The PDK used here is ASAP7 with modified .lib files: the timing, capacitance and power values were changed, while the .lef, .gds and wire RC files are unchanged. All results below are for the modified .lib, and differ from what the original PDK gives.

File: src/rtl/seg7_pkg.sv
// Constants and types shared by the 7-segment register writer and the 7-segment peripheral.
package seg7_pkg;
  localparam int         NUM_DIGITS   = 6;
  localparam int         DIGIT_STRIDE = 4;
  localparam logic [1:0] RESP_OKAY    = 2'b00;
  localparam int         DIGIT_BITS   = 4;
  localparam int         IDX_W        = $clog2(NUM_DIGITS);

  typedef logic [DIGIT_BITS-1:0] digit_t;
  typedef logic [IDX_W-1:0]      idx_t;

  typedef enum logic [1:0] {
    ST_IDLE,
    ST_ISSUE,
    ST_RESP,
    ST_DONE
  } wr_state_e;
endpackage

File: src/rtl/seg7_axil_wr_beat.sv
// Single AXI4-Lite write beat: AW/W pending flags set by start_i, each cleared on its own handshake.
// BREADY follows resp_en_i; the response handshake and its error status are reported combinationally.
module seg7_axil_wr_beat
  import seg7_pkg::*;
(
  input  logic       clk_i,
  input  logic       rst_ni,
  input  logic       start_i,
  input  logic       issue_en_i,
  input  logic       resp_en_i,
  input  logic       awready_i,
  input  logic       wready_i,
  input  logic       bvalid_i,
  input  logic [1:0] bresp_i,
  output logic       awvalid_o,
  output logic       wvalid_o,
  output logic       bready_o,
  output logic       issue_done_o,
  output logic       b_hs_o,
  output logic       b_err_o
);

  logic aw_pend_q, aw_pend_d;
  logic w_pend_q, w_pend_d;

  // Flags may be left set after a skipped digit; issue_en_i keeps them off the bus.
  assign awvalid_o    = aw_pend_q & issue_en_i;
  assign wvalid_o     = w_pend_q & issue_en_i;
  assign bready_o     = resp_en_i;
  assign issue_done_o = (~awvalid_o | awready_i) & (~wvalid_o | wready_i);
  assign b_hs_o       = resp_en_i & bvalid_i;
  assign b_err_o      = b_hs_o & (bresp_i != RESP_OKAY);

  always_comb begin
    aw_pend_d = aw_pend_q;
    w_pend_d  = w_pend_q;
    if (start_i) begin
      aw_pend_d = 1'b1;
      w_pend_d  = 1'b1;
    end else begin
      if (awvalid_o && awready_i) aw_pend_d = 1'b0;
      if (wvalid_o && wready_i)   w_pend_d  = 1'b0;
    end
  end

  always_ff @(posedge clk_i or negedge rst_ni) begin
    if (!rst_ni) begin
      aw_pend_q <= 1'b0;
      w_pend_q  <= 1'b0;
    end else begin
      aw_pend_q <= aw_pend_d;
      w_pend_q  <= w_pend_d;
    end
  end

endmodule

File: src/rtl/seg7_axil_writer.sv
// AXI4-Lite master writing a 24-bit hex value as six digit registers at BASE_ADDR + 4*i.
// SEG7_WRITER_SKIP_UNCHANGED_EN: skip digits whose shadow copy already matches the new value.
module seg7_axil_writer
  import seg7_pkg::*;
#(
  parameter int                    ADDR_WIDTH = 32,
  parameter logic [ADDR_WIDTH-1:0] BASE_ADDR  = '0
) (
  input  logic                           ACLK,
  input  logic                           ARESETn,
  input  logic [NUM_DIGITS*DIGIT_BITS-1:0] in_value,
  input  logic                           in_valid,
  output logic                           in_ready,
  output logic                           done,
  output logic                           err,
  output logic [ADDR_WIDTH-1:0]          AWADDR,
  output logic [2:0]                     AWPROT,
  output logic                           AWVALID,
  input  logic                           AWREADY,
  output logic [31:0]                    WDATA,
  output logic [3:0]                     WSTRB,
  output logic                           WVALID,
  input  logic                           WREADY,
  input  logic [1:0]                     BRESP,
  input  logic                           BVALID,
  output logic                           BREADY
);

  wr_state_e                       state_q, state_d;
  idx_t                            idx_q, idx_d;
  logic [NUM_DIGITS*DIGIT_BITS-1:0] value_q, value_d;
  logic                            err_q, err_d;
  logic                            start, skip, last;
  logic                            issue_done, b_hs, b_err;
  digit_t                          cur_digit;

  assign cur_digit = value_q[int'(idx_q)*DIGIT_BITS +: DIGIT_BITS];
  assign last      = (idx_q == idx_t'(NUM_DIGITS - 1));

`ifdef SEG7_WRITER_SKIP_UNCHANGED_EN
  digit_t                shadow_q [NUM_DIGITS];
  logic [NUM_DIGITS-1:0] shadow_vld_q;

  assign skip = (state_q == ST_ISSUE) && shadow_vld_q[idx_q] && (shadow_q[idx_q] == cur_digit);

  // Only an OKAY response proves the peripheral now holds this digit.
  always_ff @(posedge ACLK or negedge ARESETn) begin
    if (!ARESETn) begin
      shadow_vld_q <= '0;
      for (int i = 0; i < NUM_DIGITS; i++) shadow_q[i] <= '0;
    end else if (b_hs && !b_err) begin
      shadow_vld_q[idx_q] <= 1'b1;
      shadow_q[idx_q]     <= cur_digit;
    end
  end
`else
  assign skip = 1'b0;
`endif

  seg7_axil_wr_beat u_beat (
    .clk_i        (ACLK),
    .rst_ni       (ARESETn),
    .start_i      (start),
    .issue_en_i   ((state_q == ST_ISSUE) && !skip),
    .resp_en_i    (state_q == ST_RESP),
    .awready_i    (AWREADY),
    .wready_i     (WREADY),
    .bvalid_i     (BVALID),
    .bresp_i      (BRESP),
    .awvalid_o    (AWVALID),
    .wvalid_o     (WVALID),
    .bready_o     (BREADY),
    .issue_done_o (issue_done),
    .b_hs_o       (b_hs),
    .b_err_o      (b_err)
  );

  always_comb begin
    state_d = state_q;
    idx_d   = idx_q;
    value_d = value_q;
    err_d   = err_q;
    start   = 1'b0;
    case (state_q)
      ST_IDLE: begin
        if (in_valid) begin
          value_d = in_value;
          err_d   = 1'b0;
          idx_d   = '0;
          start   = 1'b1;
          state_d = ST_ISSUE;
        end
      end
      ST_ISSUE: begin
        if (skip) begin
          if (last) begin
            state_d = ST_DONE;
          end else begin
            idx_d = idx_q + idx_t'(1);
            start = 1'b1;
          end
        end else if (issue_done) begin
          state_d = ST_RESP;
        end
      end
      ST_RESP: begin
        if (b_hs) begin
          if (b_err) err_d = 1'b1;
          if (last) begin
            state_d = ST_DONE;
          end else begin
            idx_d   = idx_q + idx_t'(1);
            start   = 1'b1;
            state_d = ST_ISSUE;
          end
        end
      end
      ST_DONE: state_d = ST_IDLE;
      default: state_d = ST_IDLE;
    endcase
  end

  always_ff @(posedge ACLK or negedge ARESETn) begin
    if (!ARESETn) begin
      state_q <= ST_IDLE;
      idx_q   <= '0;
      value_q <= '0;
      err_q   <= 1'b0;
    end else begin
      state_q <= state_d;
      idx_q   <= idx_d;
      value_q <= value_d;
      err_q   <= err_d;
    end
  end

  assign in_ready = (state_q == ST_IDLE);
  assign done     = (state_q == ST_DONE);
  assign err      = err_q;
  assign AWADDR   = BASE_ADDR + ADDR_WIDTH'(idx_q) * ADDR_WIDTH'(DIGIT_STRIDE);
  assign AWPROT   = 3'b000;
  assign WDATA    = {{(32-DIGIT_BITS){1'b0}}, cur_digit};
  assign WSTRB    = 4'hF;

endmodule

File: config.mk
export PLATFORM = asap7
export DESIGN_NAME = seg7_axil_writer
export DESIGN_NICKNAME = d
export VERILOG_FILES = /design/src/rtl/seg7_pkg.sv /design/src/rtl/seg7_axil_wr_beat.sv /design/src/rtl/seg7_axil_writer.sv
export SDC_FILE = /design/constraint.sdc
export NUM_CORES = 1
export LEC_CHECK = 0
export BUFFER_PORTS_ARGS = -buffer_cell BUFx2_ASAP7_75t_R
export CAP_MARGIN = 20
export CORE_MARGIN = 2
export CORE_UTILIZATION = 45
export CORNER = TC
export DETAILED_ROUTE_END_ITERATION = 10
export PLACE_DENSITY_LB_ADDON = 0.08
export SYNTH_ARGS = -nofsm -noshare
export SYNTH_HDL_FRONTEND = slang
export SYNTH_SLANG_ARGS = --single-unit
export TC_NLDM_LIB_FILES = /design/modified/asap7sc7p5t_AO_RVT_TT_nldm_211120.lib /design/modified/asap7sc7p5t_INVBUF_RVT_TT_nldm_220122.lib /design/modified/asap7sc7p5t_OA_RVT_TT_nldm_211120.lib /design/modified/asap7sc7p5t_SIMPLE_RVT_TT_nldm_211120.lib /design/modified/asap7sc7p5t_SEQ_RVT_TT_nldm_220123.lib
File: constraint.sdc
# times in ps, capacitances in fF
create_clock -name ACLK -period 345 [get_ports ACLK]
set_input_delay 0 -clock ACLK [delete_from_list [all_inputs] [get_ports ACLK]]
set_output_delay 0 -clock ACLK [all_outputs]
set_load 2 [all_outputs]
File: asap7_excerpts/config.mk
# Excerpt of asap7/config.mk
# A value set with ?= is a default, which the design's own settings replace.
export DONT_USE_CELLS          = *x1p*_ASAP7* *xp*_ASAP7*
export DONT_USE_CELLS          += SDF* ICG*
export IO_PLACER_H             ?= M4
export IO_PLACER_V             ?= M5
export MIN_ROUTING_LAYER       ?= M2
export MIN_CLK_ROUTING_LAYER   ?= M4
export MAX_ROUTING_LAYER       ?= M7
File: asap7_excerpts/tech.lef
# Excerpt of asap7/lef/asap7_tech_1x_201209.lef
LAYER M1
  TYPE ROUTING ;
  DIRECTION VERTICAL ;
  PITCH 0.036 ;
  WIDTH 0.018 ;
END M1
LAYER M2
  TYPE ROUTING ;
  DIRECTION HORIZONTAL ;
  WIDTH 0.018 ;
  PITCH 0.045 0.036 ;
END M2
LAYER M3
  TYPE ROUTING ;
  DIRECTION VERTICAL ;
  PITCH 0.036 ;
  WIDTH 0.018 ;
END M3
LAYER M4
  TYPE ROUTING ;
  DIRECTION HORIZONTAL ;
  PITCH 0.048 ;
  WIDTH 0.024 ;
END M4
LAYER M5
  TYPE ROUTING ;
  DIRECTION VERTICAL ;
  PITCH 0.048 ;
  WIDTH 0.024 ;
END M5
LAYER M6
  TYPE ROUTING ;
  DIRECTION HORIZONTAL ;
  PITCH 0.064 ;
  WIDTH 0.032 ;
END M6
LAYER M7
  TYPE ROUTING ;
  DIRECTION VERTICAL ;
  PITCH 0.064 ;
  WIDTH 0.032 ;
  TYPE ROUTING ;
  DIRECTION VERTICAL ;
END M7
# Excerpt of asap7/lef/asap7sc7p5t_28_R_1x_220121a.lef
SITE asap7sc7p5t
  CLASS CORE ;
  SIZE 0.054 BY 0.270 ;
END asap7sc7p5t
File: asap7_excerpts/setRC.tcl
# Excerpt of asap7/setRC.tcl
# Resistance in kohm and capacitance in fF, per um of wire. Final timing uses extracted values instead.
set_layer_rc -layer M2 -resistance 4.62311E-02 -capacitance 1.84542E-01
set_layer_rc -layer M3 -resistance 3.63251E-02 -capacitance 1.53955E-01
set_layer_rc -layer M4 -resistance 2.03083E-02 -capacitance 1.89434E-01
set_layer_rc -layer M5 -resistance 1.93005E-02 -capacitance 1.71593E-01
set_layer_rc -layer M6 -resistance 1.18619E-02 -capacitance 1.76146E-01
set_layer_rc -layer M7 -resistance 1.25311E-02 -capacitance 1.47030E-01
set_wire_rc -signal -resistance 3.23151E-02 -capacitance 1.73323E-01
set_wire_rc -clock -resistance 5.13971E-02 -capacitance 1.44549E-01
File: asap7_excerpts/modified/cells.lib
/* modified .lib: these are not the original PDK's values */
/* An excerpt, not the whole library; the values are the modified ones that the flow read. It holds,
   for a selection of cell families, the type with the most total area after synthesis of run 1. It
   also covers part of the worst setup path after layout of run 1. Delay tables are given for some
   arcs of that path, cut to the rows and columns near its slews and loads. Where several tables fit
   an arc's edges, the slowest sets its delay; tables that set no delay on this path are left out.
   Further tables are examples, with their first few index points only. Units and nominal
   conditions, the same in each file, are given once. Other cells, attributes and tables are
   omitted. */
/* /design/modified/asap7sc7p5t_AO_RVT_TT_nldm_211120.lib (modified) */
library (asap7sc7p5t_AO_RVT_TT_nldm_211120) {
  delay_model : table_lookup;
  capacitive_load_unit (1,ff);
  leakage_power_unit : "1pW";
  time_unit : "1ps";
  voltage_unit : "1V";
  nom_voltage : 0.7;
  lu_table_template (delay_template_7x7_x1) {
    variable_1 : input_net_transition;
    variable_2 : total_output_net_capacitance;
  }
  power_lut_template (power_template_7x7_x1) {
    variable_1 : input_transition_time;
    variable_2 : total_output_net_capacitance;
  }
  cell (AO21x1_ASAP7_75t_R) {
    area : 0.08748;
    leakage_power () {
      value : 48.5332;
    }
    pin (Y) {
      direction : output;
      function : "(A1 * A2) + (B)";
      max_capacitance : 46.08;
      timing () {
        related_pin : "B";
        timing_sense : positive_unate;
        timing_type : combinational;
        when : "(!A1 * A2)";
        cell_fall (delay_template_7x7_x1) {
          index_1 ("5, 10, 20");
          index_2 ("0.72, 1.44, 2.88");
          values ( \
            "21.6424, 24.8156, 30.293", \
            "22.9407, 26.1143, 31.5883", \
            "25.6021, 28.7545, 34.2376" \
          );
        }
      }
      internal_power () {
        related_pin : "B";
        when : "(!A1 * !A2)";
        rise_power (power_template_7x7_x1) {
          index_1 ("5, 10");
          index_2 ("0.72, 1.44");
          values ( \
            "0.115222, 0.119844", \
            "0.11048, 0.11484" \
          );
        }
      }
    }
    pin (A1) {
      direction : input;
      capacitance : 0.600507;
    }
    pin (A2) {
      direction : input;
      capacitance : 0.615622;
    }
    pin (B) {
      direction : input;
      capacitance : 0.616396;
    }
  }
}
/* /design/modified/asap7sc7p5t_INVBUF_RVT_TT_nldm_220122.lib (modified) */
library (asap7sc7p5t_INVBUF_RVT_TT_nldm_211120) {
  lu_table_template (delay_template_7x7_x1) {
    variable_1 : input_net_transition;
    variable_2 : total_output_net_capacitance;
  }
  power_lut_template (power_template_7x7_x1) {
    variable_1 : input_transition_time;
    variable_2 : total_output_net_capacitance;
  }
  cell (BUFx2_ASAP7_75t_R) {
    area : 0.0729;
    leakage_power () {
      value : 68.213;
    }
    pin (Y) {
      direction : output;
      function : "A";
      max_capacitance : 92.16;
      timing () {
        related_pin : "A";
        timing_sense : positive_unate;
        timing_type : combinational;
        cell_fall (delay_template_7x7_x1) {
          index_1 ("10, 20, 40");
          index_2 ("1.44, 2.88");
          values ( \
            "15.5188, 17.883", \
            "18.3524, 20.6507", \
            "23.3089, 25.7346" \
          );
        }
      }
      internal_power () {
        related_pin : "A";
        rise_power (power_template_7x7_x1) {
          index_1 ("5, 10");
          index_2 ("1.44, 2.88");
          values ( \
            "0.246786, 0.258588", \
            "0.24161, 0.252432" \
          );
        }
      }
    }
    pin (A) {
      direction : input;
      capacitance : 0.544965;
    }
  }
  cell (INVx1_ASAP7_75t_R) {
    area : 0.04374;
    leakage_power () {
      value : 22.5099;
    }
    pin (Y) {
      direction : output;
      function : "!A";
      max_capacitance : 46.08;
    }
    pin (A) {
      direction : input;
      capacitance : 0.657124;
    }
  }
  cell (INVx2_ASAP7_75t_R) {
    area : 0.05832;
    pin (Y) {
      direction : output;
      function : "!A";
      max_capacitance : 92.16;
      timing () {
        related_pin : "A";
        timing_sense : negative_unate;
        timing_type : combinational;
        cell_fall (delay_template_7x7_x1) {
          index_1 ("40, 80, 160, 320");
          index_2 ("2.88, 5.76, 11.52");
          values ( \
            "13.1288, 18.4159, 26.42", \
            "17.4086, 24.8068, 35.5452", \
            "22.9043, 32.9902, 47.7183", \
            "29.5892, 43.7654, 64.2545" \
          );
        }
      }
    }
    pin (A) {
      direction : input;
      capacitance : 1.26438;
    }
  }
}
/* /design/modified/asap7sc7p5t_OA_RVT_TT_nldm_211120.lib (modified) */
library (asap7sc7p5t_OA_RVT_TT_nldm_211120) {
  lu_table_template (delay_template_7x7_x1) {
    variable_1 : input_net_transition;
    variable_2 : total_output_net_capacitance;
  }
  cell (OA211x2_ASAP7_75t_R) {
    area : 0.11664;
    leakage_power () {
      value : 120.419;
    }
    pin (Y) {
      direction : output;
      function : "(A1 * B * C) + (A2 * B * C)";
      max_capacitance : 92.16;
      timing () {
        related_pin : "C";
        timing_sense : positive_unate;
        timing_type : combinational;
        when : "(A1 * A2 * B)";
        cell_fall (delay_template_7x7_x1) {
          index_1 ("20, 40, 80");
          index_2 ("1.44, 2.88");
          values ( \
            "31.157, 34.1718", \
            "36.8328, 39.8432", \
            "47.4276, 50.4869" \
          );
        }
      }
    }
    pin (A1) {
      direction : input;
      capacitance : 0.673567;
    }
    pin (A2) {
      direction : input;
      capacitance : 0.713333;
    }
    pin (B) {
      direction : input;
      capacitance : 0.543461;
    }
    pin (C) {
      direction : input;
      capacitance : 0.558147;
    }
  }
}
/* /design/modified/asap7sc7p5t_SIMPLE_RVT_TT_nldm_211120.lib (modified) */
library (asap7sc7p5t_SIMPLE_RVT_TT_nldm_211120) {
  lu_table_template (delay_template_7x7_x1) {
    variable_1 : input_net_transition;
    variable_2 : total_output_net_capacitance;
  }
  cell (AND2x2_ASAP7_75t_R) {
    area : 0.08748;
    leakage_power () {
      value : 107.846;
    }
    pin (Y) {
      direction : output;
      function : "(A * B)";
      max_capacitance : 92.16;
      timing () {
        related_pin : "A";
        timing_sense : positive_unate;
        timing_type : combinational;
        cell_rise (delay_template_7x7_x1) {
          index_1 ("5, 10");
          index_2 ("1.44, 2.88, 5.76");
          values ( \
            "16.4821, 19.5214, 24.8019", \
            "17.5095, 20.5397, 25.8405" \
          );
        }
      }
    }
    pin (A) {
      direction : input;
      capacitance : 0.589658;
    }
    pin (B) {
      direction : input;
      capacitance : 0.642113;
    }
  }
  cell (NAND2x1_ASAP7_75t_R) {
    area : 0.08748;
    leakage_power () {
      value : 60.2154;
    }
    pin (Y) {
      direction : output;
      function : "(!A) + (!B)";
      max_capacitance : 46.08;
      timing () {
        related_pin : "A";
        timing_sense : negative_unate;
        timing_type : combinational;
        cell_rise (delay_template_7x7_x1) {
          index_1 ("5, 10");
          index_2 ("0.72, 1.44");
          values ( \
            "9.96202, 12.8076", \
            "11.6088, 14.5478" \
          );
        }
      }
    }
    pin (A) {
      direction : input;
      capacitance : 1.18822;
    }
    pin (B) {
      direction : input;
      capacitance : 1.1884;
    }
  }
  cell (NOR2x1_ASAP7_75t_R) {
    area : 0.08748;
    leakage_power () {
      value : 34.4664;
    }
    pin (Y) {
      direction : output;
      function : "(!A * !B)";
      max_capacitance : 46.08;
      timing () {
        related_pin : "A";
        timing_sense : negative_unate;
        timing_type : combinational;
        cell_rise (delay_template_7x7_x1) {
          index_1 ("5, 10");
          index_2 ("0.72, 1.44, 2.88");
          values ( \
            "9.02126, 11.7484, 17.1208", \
            "10.4828, 13.2314, 18.6318" \
          );
        }
      }
    }
    pin (A) {
      direction : input;
      capacitance : 1.02139;
    }
    pin (B) {
      direction : input;
      capacitance : 1.03752;
    }
  }
  cell (OR5x1_ASAP7_75t_R) {
    area : 0.11664;
    leakage_power () {
      value : 33.0335;
    }
    pin (Y) {
      direction : output;
      function : "(A) + (B) + (C) + (D) + (E)";
      max_capacitance : 46.08;
      timing () {
        related_pin : "A";
        timing_sense : positive_unate;
        timing_type : combinational;
        cell_rise (delay_template_7x7_x1) {
          index_1 ("5, 10, 20");
          index_2 ("0.72, 1.44, 2.88");
          values ( \
            "8.9323, 10.6801, 13.8901", \
            "9.86737, 11.6014, 14.8019", \
            "11.6546, 13.3756, 16.5644" \
          );
        }
      }
    }
    pin (A) {
      direction : input;
      capacitance : 0.614827;
    }
    pin (B) {
      direction : input;
      capacitance : 0.558904;
    }
    pin (C) {
      direction : input;
      capacitance : 0.556927;
    }
    pin (D) {
      direction : input;
      capacitance : 0.557677;
    }
    pin (E) {
      direction : input;
      capacitance : 0.602073;
    }
  }
  cell (TIEHIx1_ASAP7_75t_R) {
    area : 0.04374;
    leakage_power () {
      value : 0.622551;
    }
    pin (H) {
      direction : output;
      function : "1";
    }
  }
}
/* /design/modified/asap7sc7p5t_SEQ_RVT_TT_nldm_220123.lib (modified) */
library (asap7sc7p5t_SEQ_RVT_TT_nldm_220123) {
  lu_table_template (delay_template_7x7) {
    variable_1 : input_net_transition;
    variable_2 : total_output_net_capacitance;
  }
  power_lut_template (passive_power_template_7x1) {
    variable_1 : input_transition_time;
  }
  cell (DFFASRHQNx1_ASAP7_75t_R) {
    area : 0.37908;
    leakage_power () {
      value : 150.049;
    }
    pin (QN) {
      direction : output;
      function : "IQN";
      max_capacitance : 46.08;
      timing () {
        related_pin : "CLK";
        timing_sense : non_unate;
        timing_type : rising_edge;
        cell_rise (delay_template_7x7) {
          index_1 ("20, 40, 80");
          index_2 ("11.52, 23.04");
          values ( \
            "74.8622, 106.497", \
            "78.6945, 110.437", \
            "84.1593, 115.881" \
          );
        }
      }
    }
    pin (CLK) {
      direction : input;
      capacitance : 0.587882;
      internal_power () {
        when : "(!D * !RESETN * !SETN * !QN)";
        rise_power (passive_power_template_7x1) {
          index_1 ("5, 10, 20");
          values ( \
            "0.272354, 0.26939, 0.264413" \
          );
        }
      }
    }
    pin (D) {
      direction : input;
      capacitance : 0.713332;
    }
    pin (RESETN) {
      direction : input;
      capacitance : 0.939533;
    }
    pin (SETN) {
      direction : input;
      capacitance : 1.3709;
    }
    ff (IQN,IQNN) {
      clear : "!SETN";
      clocked_on : "CLK";
      next_state : "!D";
      preset : "!RESETN";
    }
  }
}
# results with the modified .lib
# Yosys cells after proc, flatten, opt, wreduce, memory -nomap -nowiden
# Cells that the tools add are included.
# totals
wordCells	58
ff_bits	32
out_inout_bits	77
in_bits	32
# classes
n_reduce_logical	11
n_addsub	1
bitwise_logic	9
shift	1
n_mux	21
eq_ne	9
# ops
op	n
variable part select 24 x 6 -> 4 bit	1
2-to-1 mux 1 bit	10
inequality test 2 bit (second input constant)	5
2-to-1 mux 3 bit	3
2-to-1 mux 2 bit	4
one-hot mux 2 bit (4 select lines)	1
AND reduction 4 bit	2
nonzero test 2 bit	4
one-hot mux 3 bit (2 select lines)	1
AND 1 bit	5
== test 2 bit (second input constant)	2
one-hot mux 1 bit (2 select lines)	2
adder 3 x 1 -> 3 bit (second input constant)	1
== test 3 bit (second input constant)	1
AND reduction 3 bit	1
== test 2 x 1 -> 1 bit (second input constant)	1
logical AND 1 bit	2
logical NOT 2 bit	1
NOT 1 bit	2
bitwise OR 1 bit	2
AND reduction 2 bit	1

# Logic depth before layout (Yosys ltp)
# Gate-level depths: netlist of run 1.
# depth
word_depth	7
mapped_depth	6
ltp_nobuf	4

# By module
# From an unflattened synthesis of run 1, not the netlist that was laid out.
# hier_totals
hier_cells	241
hier_area_um2	30.079
# modules_own_cells
mod	cells_per_inst	instances	area_each_um2	seq_area_each_um2
seg7_axil_writer	225	1	28.139	11.372
seg7_axil_wr_beat	16	1	1.939	0.758

# Least setup slack after synthesis of run 1
# No wires, ideal clock.
# synth_path
kind	register to register
startpoint	register state_q[0]
endpoint	register idx_q[2]
required_ps	331.9
synth_period_minus_slack_ps	182.1
n_path_buf	2
setup_slack_ps	162.9
path_stages_with_launch	7
t_arrival_ps	169.0
setup_ps	13.1
path_cell_list	DFFASRHQNx1 BUFx6f AND3x1 BUFx6f AO31x2 AND4x1 AO21x2
# synth_between
elab_chain_cells	4
elab_cells_between_ends	9
classes_between	4 x eq/ne; 1 x mux; 1 x bitwise; 3 x reduce/logical
# synth_lines
item	line	text
start: declaration	seg7_axil_writer.sv:29	wr_state_e state_q, state_d;
start signal: assignment	seg7_axil_writer.sv:130	state_q <= state_d;
== test 2 bit	seg7_axil_writer.sv:65, seg7_axil_writer.sv:84	
AND 1 bit	seg7_axil_wr_beat.sv:31	assign b_hs_o = resp_en_i & bvalid_i;
inequality test 2 bit (no line)	n/a	
AND reduction 4 bit (no line)	n/a	
end signal: assignment	seg7_axil_writer.sv:131	idx_q <= idx_d;
end: declaration	seg7_axil_writer.sv:30	idx_t idx_q, idx_d;
# Several ways; a longest one is shown, not always the timed one.
# A chain may end at the register's enable or synchronous reset.

# Worst setup path after layout of run 1
# layout_path
startpoint	register idx_q[0]
endpoint	output WDATA[2]
# layout_between
elab_chain_cells	1
# layout_lines
item	line	text
variable part select 24 x 6 -> 4 bit	seg7_axil_writer.sv:37	assign cur_digit = value_q[int'(idx_q)*DIGIT_BITS +: DIGIT_BITS];
end: declaration	seg7_axil_writer.sv:20	output logic [31:0] WDATA,
# No other way between the ends.

# The excerpt's cells in the synthesized netlist of run 1
# synth_cells_by_type
cell_type	n	area_um2
DFFASRHQNx1	32	12.131
BUFx2	70	5.103
AO21x1	39	3.412
NOR2x1	20	1.750
AND2x2	16	1.400
OA211x2	10	1.166
NAND2x1	13	1.137
INVx1	19	0.831
INVx2	2	0.117
OR5x1	1	0.117
TIEHIx1	1	0.044
types not in the excerpt (13)	23	2.493
total	246	29.699

# Slew, load and delay along the final worst setup path of run 1
# With extracted wires. A load is pins plus wire; the timer also models wire resistance, so a delay can differ from the table's value at that load.
# layout_path_start
kind	register to output
launch_clock_arrival_ps	40.6
# layout_arcs
cell_type	pins	edge_in_out	wire_delay_in_ps	input_transition_ps	output_load_fF	arc_delay_ps
DFFASRHQNx1	CLK->QN	rise->rise	0.0	28.5	15.45	86.4
INVx2	A->Y	rise->fall	1.6	104.7	6.37	28.4
OA211x2	C->Y	fall->fall	0.4	34.2	0.69	33.6
AO21x1	B->Y	fall->fall	0.1	10.6	0.70	23.0
AO21x1	A2->Y	fall->fall	0.1	12.1	0.66	21.5
BUFx2	A->Y	fall->fall	0.1	10.5	2.33	17.0
# layout_capture
t_arrival_ps	252.9
required_ps	345.0
setup_slack_ps	92.1

# results with the modified .lib
==> results of run 1 <==
-- worst max-delay path, cell delays in order (launching register included) --
cell and delay, ps:
DFFASRHQNx1_ASAP7_75t_R 86, INVx2_ASAP7_75t_R 28, OA211x2_ASAP7_75t_R 34, AO21x1_ASAP7_75t_R 23, AO21x1_ASAP7_75t_R 22, BUFx2_ASAP7_75t_R 17
-- through the flow --
step	hold slack [ps]	area, µm²
2_1_floorplan	-14.6	33.8
3_3_place_gp	25.2	33.1
3_5_place_dp	25.3	33.1
4_1_cts	0.446	37.3
5_1_grt	0.0240	37.4
6_report	2.03	37.4
-- cell families (layout without fill, tap and decap cells) --
kind of cell	Yosys count	after routing	share of synthesized area
AO/OA/AOI/OAI	58	58	0.192
flip-flops	32	32	0.408
AND/OR/NAND/NOR	58	58	0.173
buffers and inverters	96	119	0.223
other	2	96	0.00295
-- registers in the layout, indices dropped and copies added (netlist names) --
| name | cells |
|---|---|
| value_q | 24 |
| err | 1 |
| idx_q | 3 |
| state_q | 2 |
| u_beat.aw_pend_q | 1 |
| u_beat.w_pend_q | 1 |
-- per-layer routing --
| layer | routed length, µm | GRT usage |
|---|---|---|
| M2 | 250 | 0.114 |
| M3 | 323 | 0.111 |
| M4 | 75 | 0.0280 |
| M5 | 56 | 0.0277 |
| M6 | 0 | 0 |
| M7 | 0 | 0 |
-- synth_stat cells --
| cell | count | area (µm²) |
|---|---|---|
| DFFASRHQNx1_ASAP7_75t_R | 32 | 12.1 |
| AO221x1_ASAP7_75t_R | 1 | 0.146 |
| OR5x1_ASAP7_75t_R | 1 | 0.117 |
| OA21x2_ASAP7_75t_R | 3 | 0.306 |
| OR2x2_ASAP7_75t_R | 1 | 0.0875 |
| AND2x2_ASAP7_75t_R | 16 | 1.40 |
| INVx1_ASAP7_75t_R | 19 | 0.831 |
| BUFx6f_ASAP7_75t_R | 2 | 0.292 |
| TIEHIx1_ASAP7_75t_R | 1 | 0.0437 |
| BUFx3_ASAP7_75t_R | 2 | 0.175 |
| NOR2x1_ASAP7_75t_R | 20 | 1.75 |
| AO21x1_ASAP7_75t_R | 39 | 3.41 |
| AND3x1_ASAP7_75t_R | 4 | 0.350 |
| INVx2_ASAP7_75t_R | 2 | 0.117 |
| OA211x2_ASAP7_75t_R | 10 | 1.17 |
| BUFx4f_ASAP7_75t_R | 1 | 0.117 |
| NAND2x1_ASAP7_75t_R | 13 | 1.14 |
| AO21x2_ASAP7_75t_R | 1 | 0.102 |
| BUFx2_ASAP7_75t_R | 70 | 5.10 |
| TIELOx1_ASAP7_75t_R | 1 | 0.0437 |
| OR3x1_ASAP7_75t_R | 1 | 0.0875 |
| AO31x2_ASAP7_75t_R | 1 | 0.233 |
| OAI21x1_ASAP7_75t_R | 3 | 0.350 |
| AND4x1_ASAP7_75t_R | 2 | 0.204 |
-- worst max path at each step --
stage	from	to	slack, ps	depth (start not counted)
6_report	idx_q[0]	WDATA[2]	92	5
5_1_grt	idx_q[1]	WDATA[3]	79	5
4_1_cts	idx_q[0]	WDATA[2]	90	5
3_5_place_dp	state_q[1]	value_q[14]	119	4
3_3_place_gp	state_q[1]	value_q[14]	118	4
2_1_floorplan	state_q[0]	idx_q[2]	163	6
-- power by group --
part	total [W]	internal [W]	switching, W
Sequential	0.000254	0.000187	0.0000670
Combinational	0.000356	0.000184	0.000172
Clock	0.000116	0.0000703	0.0000457
-- final cells by class --
cell class / count / share of cell area
sequential: 32 / 0.325
multi-input combinational: 116 / 0.290
timing repair buffer: 90 / 0.176
tie: 96 / 0.112
tap: 58 / 0.0453
clock buffer: 8 / 0.0261
inverter: 21 / 0.0254
-- repair_timing --
item | CTS | global route
hold endpoints to repair | 61 | 1
hold buffers | 44 | 1
endpoints found under the setup margin | 0 | 0
==> results.txt, run 1 <==
run status -> finished, final reports clean
clock skew after layout -> 4.14 ps
vias in the first global route -> 2087
via count of the routed design -> 2237
starting DRC count in detailed routing -> 84
sum of net half-perimeters after detailed placement -> 562 µm
#FFs+latches synth -> 32
static leakage -> 12.4 nW
post-DR wirelength/cell -> 1.68 µm
setup slack at placement -> 119 ps
Resize count post-CTS -> 0
Max Slew Vio Count -> 0
maximum level of the CTS H-tree -> 2
R2R Path Start -> state_q[1]
Final Hold Vio Count -> 0
area overhead of the layout relative to synthesis -> 25.8%
R2R cell count -> 4
clock insertion delay at the later pin of the skew report -> 41 ps
Required @ worst endpoint -> 345 ps
DIE HEIGHT -> 12.1 µm
Starting Density -> 0.471
number of different library cells in the post-synthesis netlist -> 24
Post-Syn Area per Cell -> 0.121 µm²
worst hold-check path type -> input pin to register
Gate Count Post-Synth -> 246
floorplan core area -> 63.0 µm²
relative max-transition margin -> 0.551
unrepaired setup endpoints after global routing -> false
Worst Path Arrival -> 253 ps
nature of the critical path startpoint -> register
# setup viols final -> 0
CTS tree -> built
Hold Startpoint -> AWREADY
end of the worst register-to-register path -> value_q[14]
Layout Nets -> 394
Total Wirelength -> 707 µm
Setup TNS Final -> 0 ps
sort of element at the end of the critical path -> output pin
post-layout worst setup margin -> 92.1 ps
fill cell total of the finished layout -> 376
fraction of the yosys area taken by sequential cells -> 0.408
total chip power -> 0.000726 W
number of core rows -> 29
Remaining DRCs -> 0
commonest non-fill, non-tap cells in the layout -> BUFx2_ASAP7_75t_R, TIELOx1_ASAP7_75t_R, AO21x1_ASAP7_75t_R
Antenna Cells -> 0
worst IR drop on VDD -> 4.29 mV
area occupied by multi-input gates -> 10.8 µm²
Synthesis Warnings -> 1
wire length of the first global-routing pass -> 1100 µm
die width -> 12.1 µm
number of clock sinks -> 32
maximum number of pins on one net before global-route repair -> 37
Layout Cells excl Fill -> 421
period utilization -> 0.733
number of vias per cell -> 5.31
Syn Std Cell Area -> 29.7 µm²
gpl congestion -> 0.560
maxcap violations -> 0
achievable clock frequency -> 3950 MHz
DR pass1 iterations -> 3
Root Buffer -> BUFx2_ASAP7_75t_R
count of nets left with antenna violations after detail routing -> 0
count of pins on the block boundary -> 109
number of buffers created by CTS -> 5
r2r setup slk -> 114 ps
fraction of final layout cells with drive strength greater than 1 -> 0.364
clock transition at the registers of the reported paths -> 28 ps
number of stages on the worst hold path -> 4
power density relative to cell area -> 19400 nW/µm²
FF+latch area -> 12.1 µm²
maximum fanout along the worst path -> 16
GRT Total Usage -> 0.0571
utilization of the core after routing -> 0.593
Min-Delay Endpoint -> u_beat.aw_pend_q
critical setup path kind -> register to output pin
number of I/O port buffers -> 44
post-placement cell count -> 368
Post-CTS Setup Repair Bufs -> 0
Max Buffers Root-to-Sink -> 2
Congestion Overflow GR -> 0
slew of the pin with the lowest slew margin -> 144 ps
floorplan die area -> 147 µm²
crit path time final -> 253 ps
leading cell type in the layout, fill and taps excluded -> BUFx2_ASAP7_75t_R
Power figures use the tool's default switching activity.
==> run 2, diff against run 1 <==
Clock period 345 ps to 250 ps, I/O delays scaled along.
# results with the modified .lib
==> run 2 against run 1 <==
Largest cell class unchanged. Critical path depth is 1 higher. Clock power rose by 37%. Hold slack improved by 1.8 ps. Combinational power increased by 51%. Critical path type unchanged. Clock-buffer cell count stayed put. Wire length rose by 1.7%. First-iteration DRC count decreased by 42%.
==> results.txt, run 2 (synthesis gave the netlist of run 1 again) <==
Total Wirelength -> 719 µm
count of nets left with antenna violations after detail routing -> 0
clock insertion delay at the later pin of the skew report -> 41 ps
Worst Path Arrival -> 230 ps
nature of the critical path startpoint -> register
sort of element at the end of the critical path -> output pin
maxcap violations -> 0
via count of the routed design -> 2252
slew of the pin with the lowest slew margin -> 135 ps
number of buffer and inverter stages on the critical path -> 2
worst IR drop on VDD -> 7.69 mV
achievable clock frequency -> 4340 MHz
# setup viols final -> 0
fraction of final layout cells with drive strength greater than 1 -> 0.371
Max Buffers Root-to-Sink -> 2
unrepaired setup endpoints after global routing -> false
Layout Nets -> 398
stage delay of the slowest cell on the critical path -> 53 ps
gpl congestion -> 0.568
Largest regs -> value_q (24), idx_q (3), state_q (2)
Starting Density -> 0.471
worst hold slack after final layout -> 3.82 ps
Resize count post-CTS -> 0
largest register by flop count -> value_q
wire length of the first global-routing pass -> 1120 µm
critical setup path kind -> register to output pin
summed area of non-filler cells in the final layout -> 37.7 µm²
leading cell type in the layout, fill and taps excluded -> BUFx2_ASAP7_75t_R
clock transition at the registers of the reported paths -> 28 ps
vias in the first global route -> 2159
count of pins on the block boundary -> 109
GRT Total Usage -> 0.0584
relative max-transition margin -> 0.579
clock skew after layout -> 3.62 ps
series of cell instances along the critical path -> BUFx3 -> NAND2x1 -> OA211x2 -> AO21x1 -> AO21x1 -> BUFx2
Remaining DRCs -> 0
Setup TNS Final -> 0 ps
Layout Cells excl Fill -> 425
number of buffers created by CTS -> 5
area post-placement -> 33.5 µm²
post-placement cell count -> 372
most frequent CP cell -> AO21x1_ASAP7_75t_R
Required @ worst endpoint -> 250 ps
Final Hold Vio Count -> 0
DIE HEIGHT -> 12.1 µm
post-DR wirelength/cell -> 1.69 µm
number of clock sinks -> 32
max reg flops -> 24
DR pass1 iterations -> 2
commonest non-fill, non-tap cells in the layout -> BUFx2_ASAP7_75t_R, TIELOx1_ASAP7_75t_R, AO21x1_ASAP7_75t_R
Slowest-stage cell, CP -> DFFASRHQNx1_ASAP7_75t_R
Max Slew Vio Count -> 0
worst hold-check path type -> input pin to register
area overhead of the layout relative to synthesis -> 27.0%
maximum level of the CTS H-tree -> 2
static leakage -> 12.7 nW
CTS tree -> built
number of I/O port buffers -> 44
die width -> 12.1 µm
Congestion Overflow GR -> 0
Antenna Cells -> 0
maximum fanout along the worst path -> 16
power density relative to cell area -> 27000 nW/µm²
delay-heaviest family, CP -> compound AO/OA/AOI/OAI gates
run status -> finished, final reports clean
number of vias per cell -> 5.30
floorplan die area -> 147 µm²
Root Buffer -> BUFx2_ASAP7_75t_R
floorplan core area -> 63.0 µm²
period utilization -> 0.922
number of core rows -> 29
crit path time final -> 230 ps
maximum number of pins on one net before global-route repair -> 33
starting DRC count in detailed routing -> 49
sum of net half-perimeters after detailed placement -> 581 µm
## run 2: changes by cell type in the layout (fill, tap and decap cells not counted), sizes merged
cell,previous run,this run
BUF,98,102
## run 2: cell type report
| class | instances | area (µm²) |
|---|---|---|
| Sequential cell | 32 | 12.1 |
| Clock buffer | 8 | 0.977 |
| Inverter | 21 | 0.948 |
| Timing Repair Buffer | 94 | 6.93 |
| Fill cell | 384 | 25.3 |
| Multi-Input combinational cell | 116 | 10.8 |
| Tap cell | 58 | 1.69 |
| Tie cell | 96 | 4.20 |
## run 2: worst paths after layout
| path | startpoint | cells after the start | to | slack [ps] |
|---|---|---|---|---|
| worst min register to register | u_beat.aw_pend_q | 1 | u_beat.aw_pend_q | 44 |
| max in group asynchronous | ARESETn | 4 | u_beat.aw_pend_q | 187 |
| min in group asynchronous | ARESETn | 3 | state_q[0] | 7 |
| worst max-delay path | idx_q[1] | 6 | WDATA[3] | 20 |
| worst min-delay path | WREADY | 4 | u_beat.w_pend_q | 4 |
| worst max register to register | state_q[0] | 4 | value_q[15] | 42 |
## run 2: power by group
part	leakage (nW)	internal [W]	total [W]	switching, W
registers	2.83	0.000258	0.000322	0.0000638
logic	9.22	0.000267	0.000536	0.000269
clock network	0.631	0.0000970	0.000159	0.0000618
## run 2: layer usage
layer	vias up	track usage	routed length [µm]
M4	69	0.0291	83
M5	0	0.0282	61
M1	866	-	-
M3	179	0.114	330
M7	-	0	0
M6	0	0	0
M2	1138	0.115	244
## run 2: timing repair
| item | 4_1_cts | 5_1_grt |
|---|---|---|
| hold buffers | 44 | 1 |
| endpoints found under the setup margin | 0 | 0 |
| setup buffers | 0 | 0 |
| endpoints found under the hold margin | 61 | 1 |
## run 2: worst register-to-register path: stages, from the launching register on
cell and delay, ps:
DFFASRHQNx1_ASAP7_75t_R 63, NAND2x1_ASAP7_75t_R 34, INVx2_ASAP7_75t_R 12, NAND2x1_ASAP7_75t_R 48, AO21x1_ASAP7_75t_R 37
## run 2: stage by stage
step	power [W]	utilization	setup slack (ps)
2_1_floorplan	0.000777	-	67.9
3_3_place_gp	0.000848	0.531	50.3
3_5_place_dp	0.000850	0.531	46.1
4_1_cts	0.00102	0.598	18.3
5_1_grt	0.00106	0.599	8.25
6_report	0.00102	0.599	19.6
==> run 3, diff against run 2 <==
Clock period 250 ps to 223 ps, I/O delays scaled along.
# results with the modified .lib
==> run 3 against run 2 <==
Clock-buffer cell count is 2 lower. Cell area is 0.23% lower. Flip-flop and latch count stayed put. Wire length is 2.2% higher. Register-to-register slack worse by 8 ps. Final cell count is 0.24% higher. Non-clock buffer count is 1 higher. Largest cell class unchanged.
==> results.txt, run 3 (synthesis gave the netlist of run 1 again) <==
DIE HEIGHT -> 12.1 µm
Final Hold Vio Count -> 0
worst hold-check path type -> input pin to register
Starting Density -> 0.471
crit path time final -> 215 ps
Congestion Overflow GR -> 0
gpl congestion -> 0.557
R2R Path Start -> state_q[0]
worst IR drop on VDD -> 6.12 mV
number of core rows -> 29
starting DRC count in detailed routing -> 45
clock skew after layout -> 4.31 ps
unrepaired setup endpoints after global routing -> false
Setup TNS Final -> 0 ps
M3 Routed Length -> 337 µm
Antenna Cells -> 0
Remaining DRCs -> 0
number of clock sinks -> 32
critical setup path kind -> register to output pin
die width -> 12.1 µm
count of nets left with antenna violations after detail routing -> 0
period utilization -> 0.963
sum of net half-perimeters after detailed placement -> 583 µm
number of I/O port buffers -> 44
maximum level of the CTS H-tree -> 2
area overhead of the layout relative to synthesis -> 26.7%
GRT Total Usage -> 0.0597
floorplan die area -> 147 µm²
post-DR wirelength/cell -> 1.73 µm
commonest non-fill, non-tap cells in the layout -> BUFx2_ASAP7_75t_R, TIELOx1_ASAP7_75t_R, AO21x1_ASAP7_75t_R
R2R cell count -> 4
Hold Startpoint -> AWREADY
largest register by flop count -> value_q
Layout Nets -> 399
WL M2 -> 253 µm
utilization of the core after routing -> 0.597
max reg flops -> 24
maxcap violations -> 0
Min-Delay Endpoint -> state_q[0]
Required @ worst endpoint -> 223 ps
Max Slew Vio Count -> 0
Resize count post-CTS -> 0
static leakage -> 12.6 nW
Total Wirelength -> 735 µm
setup slack at placement -> 36.3 ps
end of the worst register-to-register path -> idx_q[2]
nature of the critical path startpoint -> register
worst hold slack after final layout -> 2.63 ps
clock transition at the registers of the reported paths -> 29 ps
number of stages on the worst hold path -> 4
run status -> finished, final reports clean
CTS tree -> built
maximum fanout along the worst path -> 7
Largest regs -> value_q (24), idx_q (3), state_q (2)
relative max-transition margin -> 0.570
count of pins on the block boundary -> 109
power density relative to cell area -> 29400 nW/µm²
post-layout worst setup margin -> 8.33 ps
total chip power -> 0.00111 W
clock insertion delay at the later pin of the skew report -> 41 ps
sort of element at the end of the critical path -> output pin
number of vias per cell -> 5.30
slew of the pin with the lowest slew margin -> 138 ps
wire length of the first global-routing pass -> 1160 µm
vias in the first global route -> 2258
Root Buffer -> BUFx2_ASAP7_75t_R
number of buffers created by CTS -> 5
via count of the routed design -> 2256
achievable clock frequency -> 4660 MHz
amount of wire on M4 after detailed routing -> 80 µm
DR pass1 iterations -> 4
floorplan core area -> 63.0 µm²
Worst Path Arrival -> 215 ps
Max Buffers Root-to-Sink -> 2
# setup viols final -> 0
r2r setup slk -> 34 ps
leading cell type in the layout, fill and taps excluded -> BUFx2_ASAP7_75t_R
maximum number of pins on one net before global-route repair -> 37
fraction of final layout cells with drive strength greater than 1 -> 0.372
run 3: layout make-up:
| cell class | count | area [µm²] |
|---|---|---|
| tie cells | 96 | 4.20 |
| clock inverters | 2 | 0.146 |
| multi-input cells | 116 | 10.8 |
| well taps | 58 | 1.69 |
| repair buffers | 95 | 7.16 |
| inverters | 21 | 0.948 |
| clock buffers | 6 | 0.510 |
| fillers | 405 | 25.4 |
| flip-flops and latches | 32 | 12.1 |
run 3: routing by layer:
| layer | GRT usage | vias up | part of all wire |
|---|---|---|---|
| M7 | 0 | - | 0 |
| M6 | 0 | 0 | 0 |
| M5 | 0.0312 | 0 | 0.087 |
| M4 | 0.0251 | 72 | 0.11 |
| M3 | 0.114 | 179 | 0.46 |
| M2 | 0.123 | 1137 | 0.34 |
| M1 | - | 868 | - |
run 3: worst max path at each step:
stage	slack, ps	depth (start not counted)	from	endpoint
6_report	8	5	idx_q[2]	WDATA[2]
5_1_grt	0.7	5	idx_q[2]	WDATA[2]
4_1_cts	8	5	idx_q[2]	WDATA[2]
3_5_place_dp	36	4	state_q[0]	idx_q[2]
3_3_place_gp	38	4	state_q[0]	idx_q[2]
2_1_floorplan	41	6	state_q[0]	idx_q[2]
run 3: power by group:
group / switching [W] / internal [W] / total [W] / leakage, nW
logic: 0.000306 / 0.000317 / 0.000623 / 9.46
registers: 0.0000716 / 0.000290 / 0.000361 / 2.83
clock network: 0.0000705 / 0.0000527 / 0.000123 / 0.340
total: 0.000449 / 0.000659 / 0.00111 / 12.6
run 3: worst max-delay path, cell delays in order, from the launching register on:
cell                     delay [ps]
DFFASRHQNx1_ASAP7_75t_R          59
INVx1_ASAP7_75t_R                17
AND2x2_ASAP7_75t_R               26
OA211x2_ASAP7_75t_R              29
AO21x1_ASAP7_75t_R               24
BUFx2_ASAP7_75t_R                17
run 3: timing repair:
action,CTS,global route
endpoints found under the setup margin,4,0
setup buffers,3,0
hold buffers,42,1
hold endpoints to repair,61,4
run 3: metrics by stage:
stage	std cells	area, µm²
3_3_place_gp	372	33.6
5_1_grt	426	37.6
6_report	426	37.6
2_1_floorplan	340	33.8
4_1_cts	425	37.6
3_5_place_dp	372	33.6
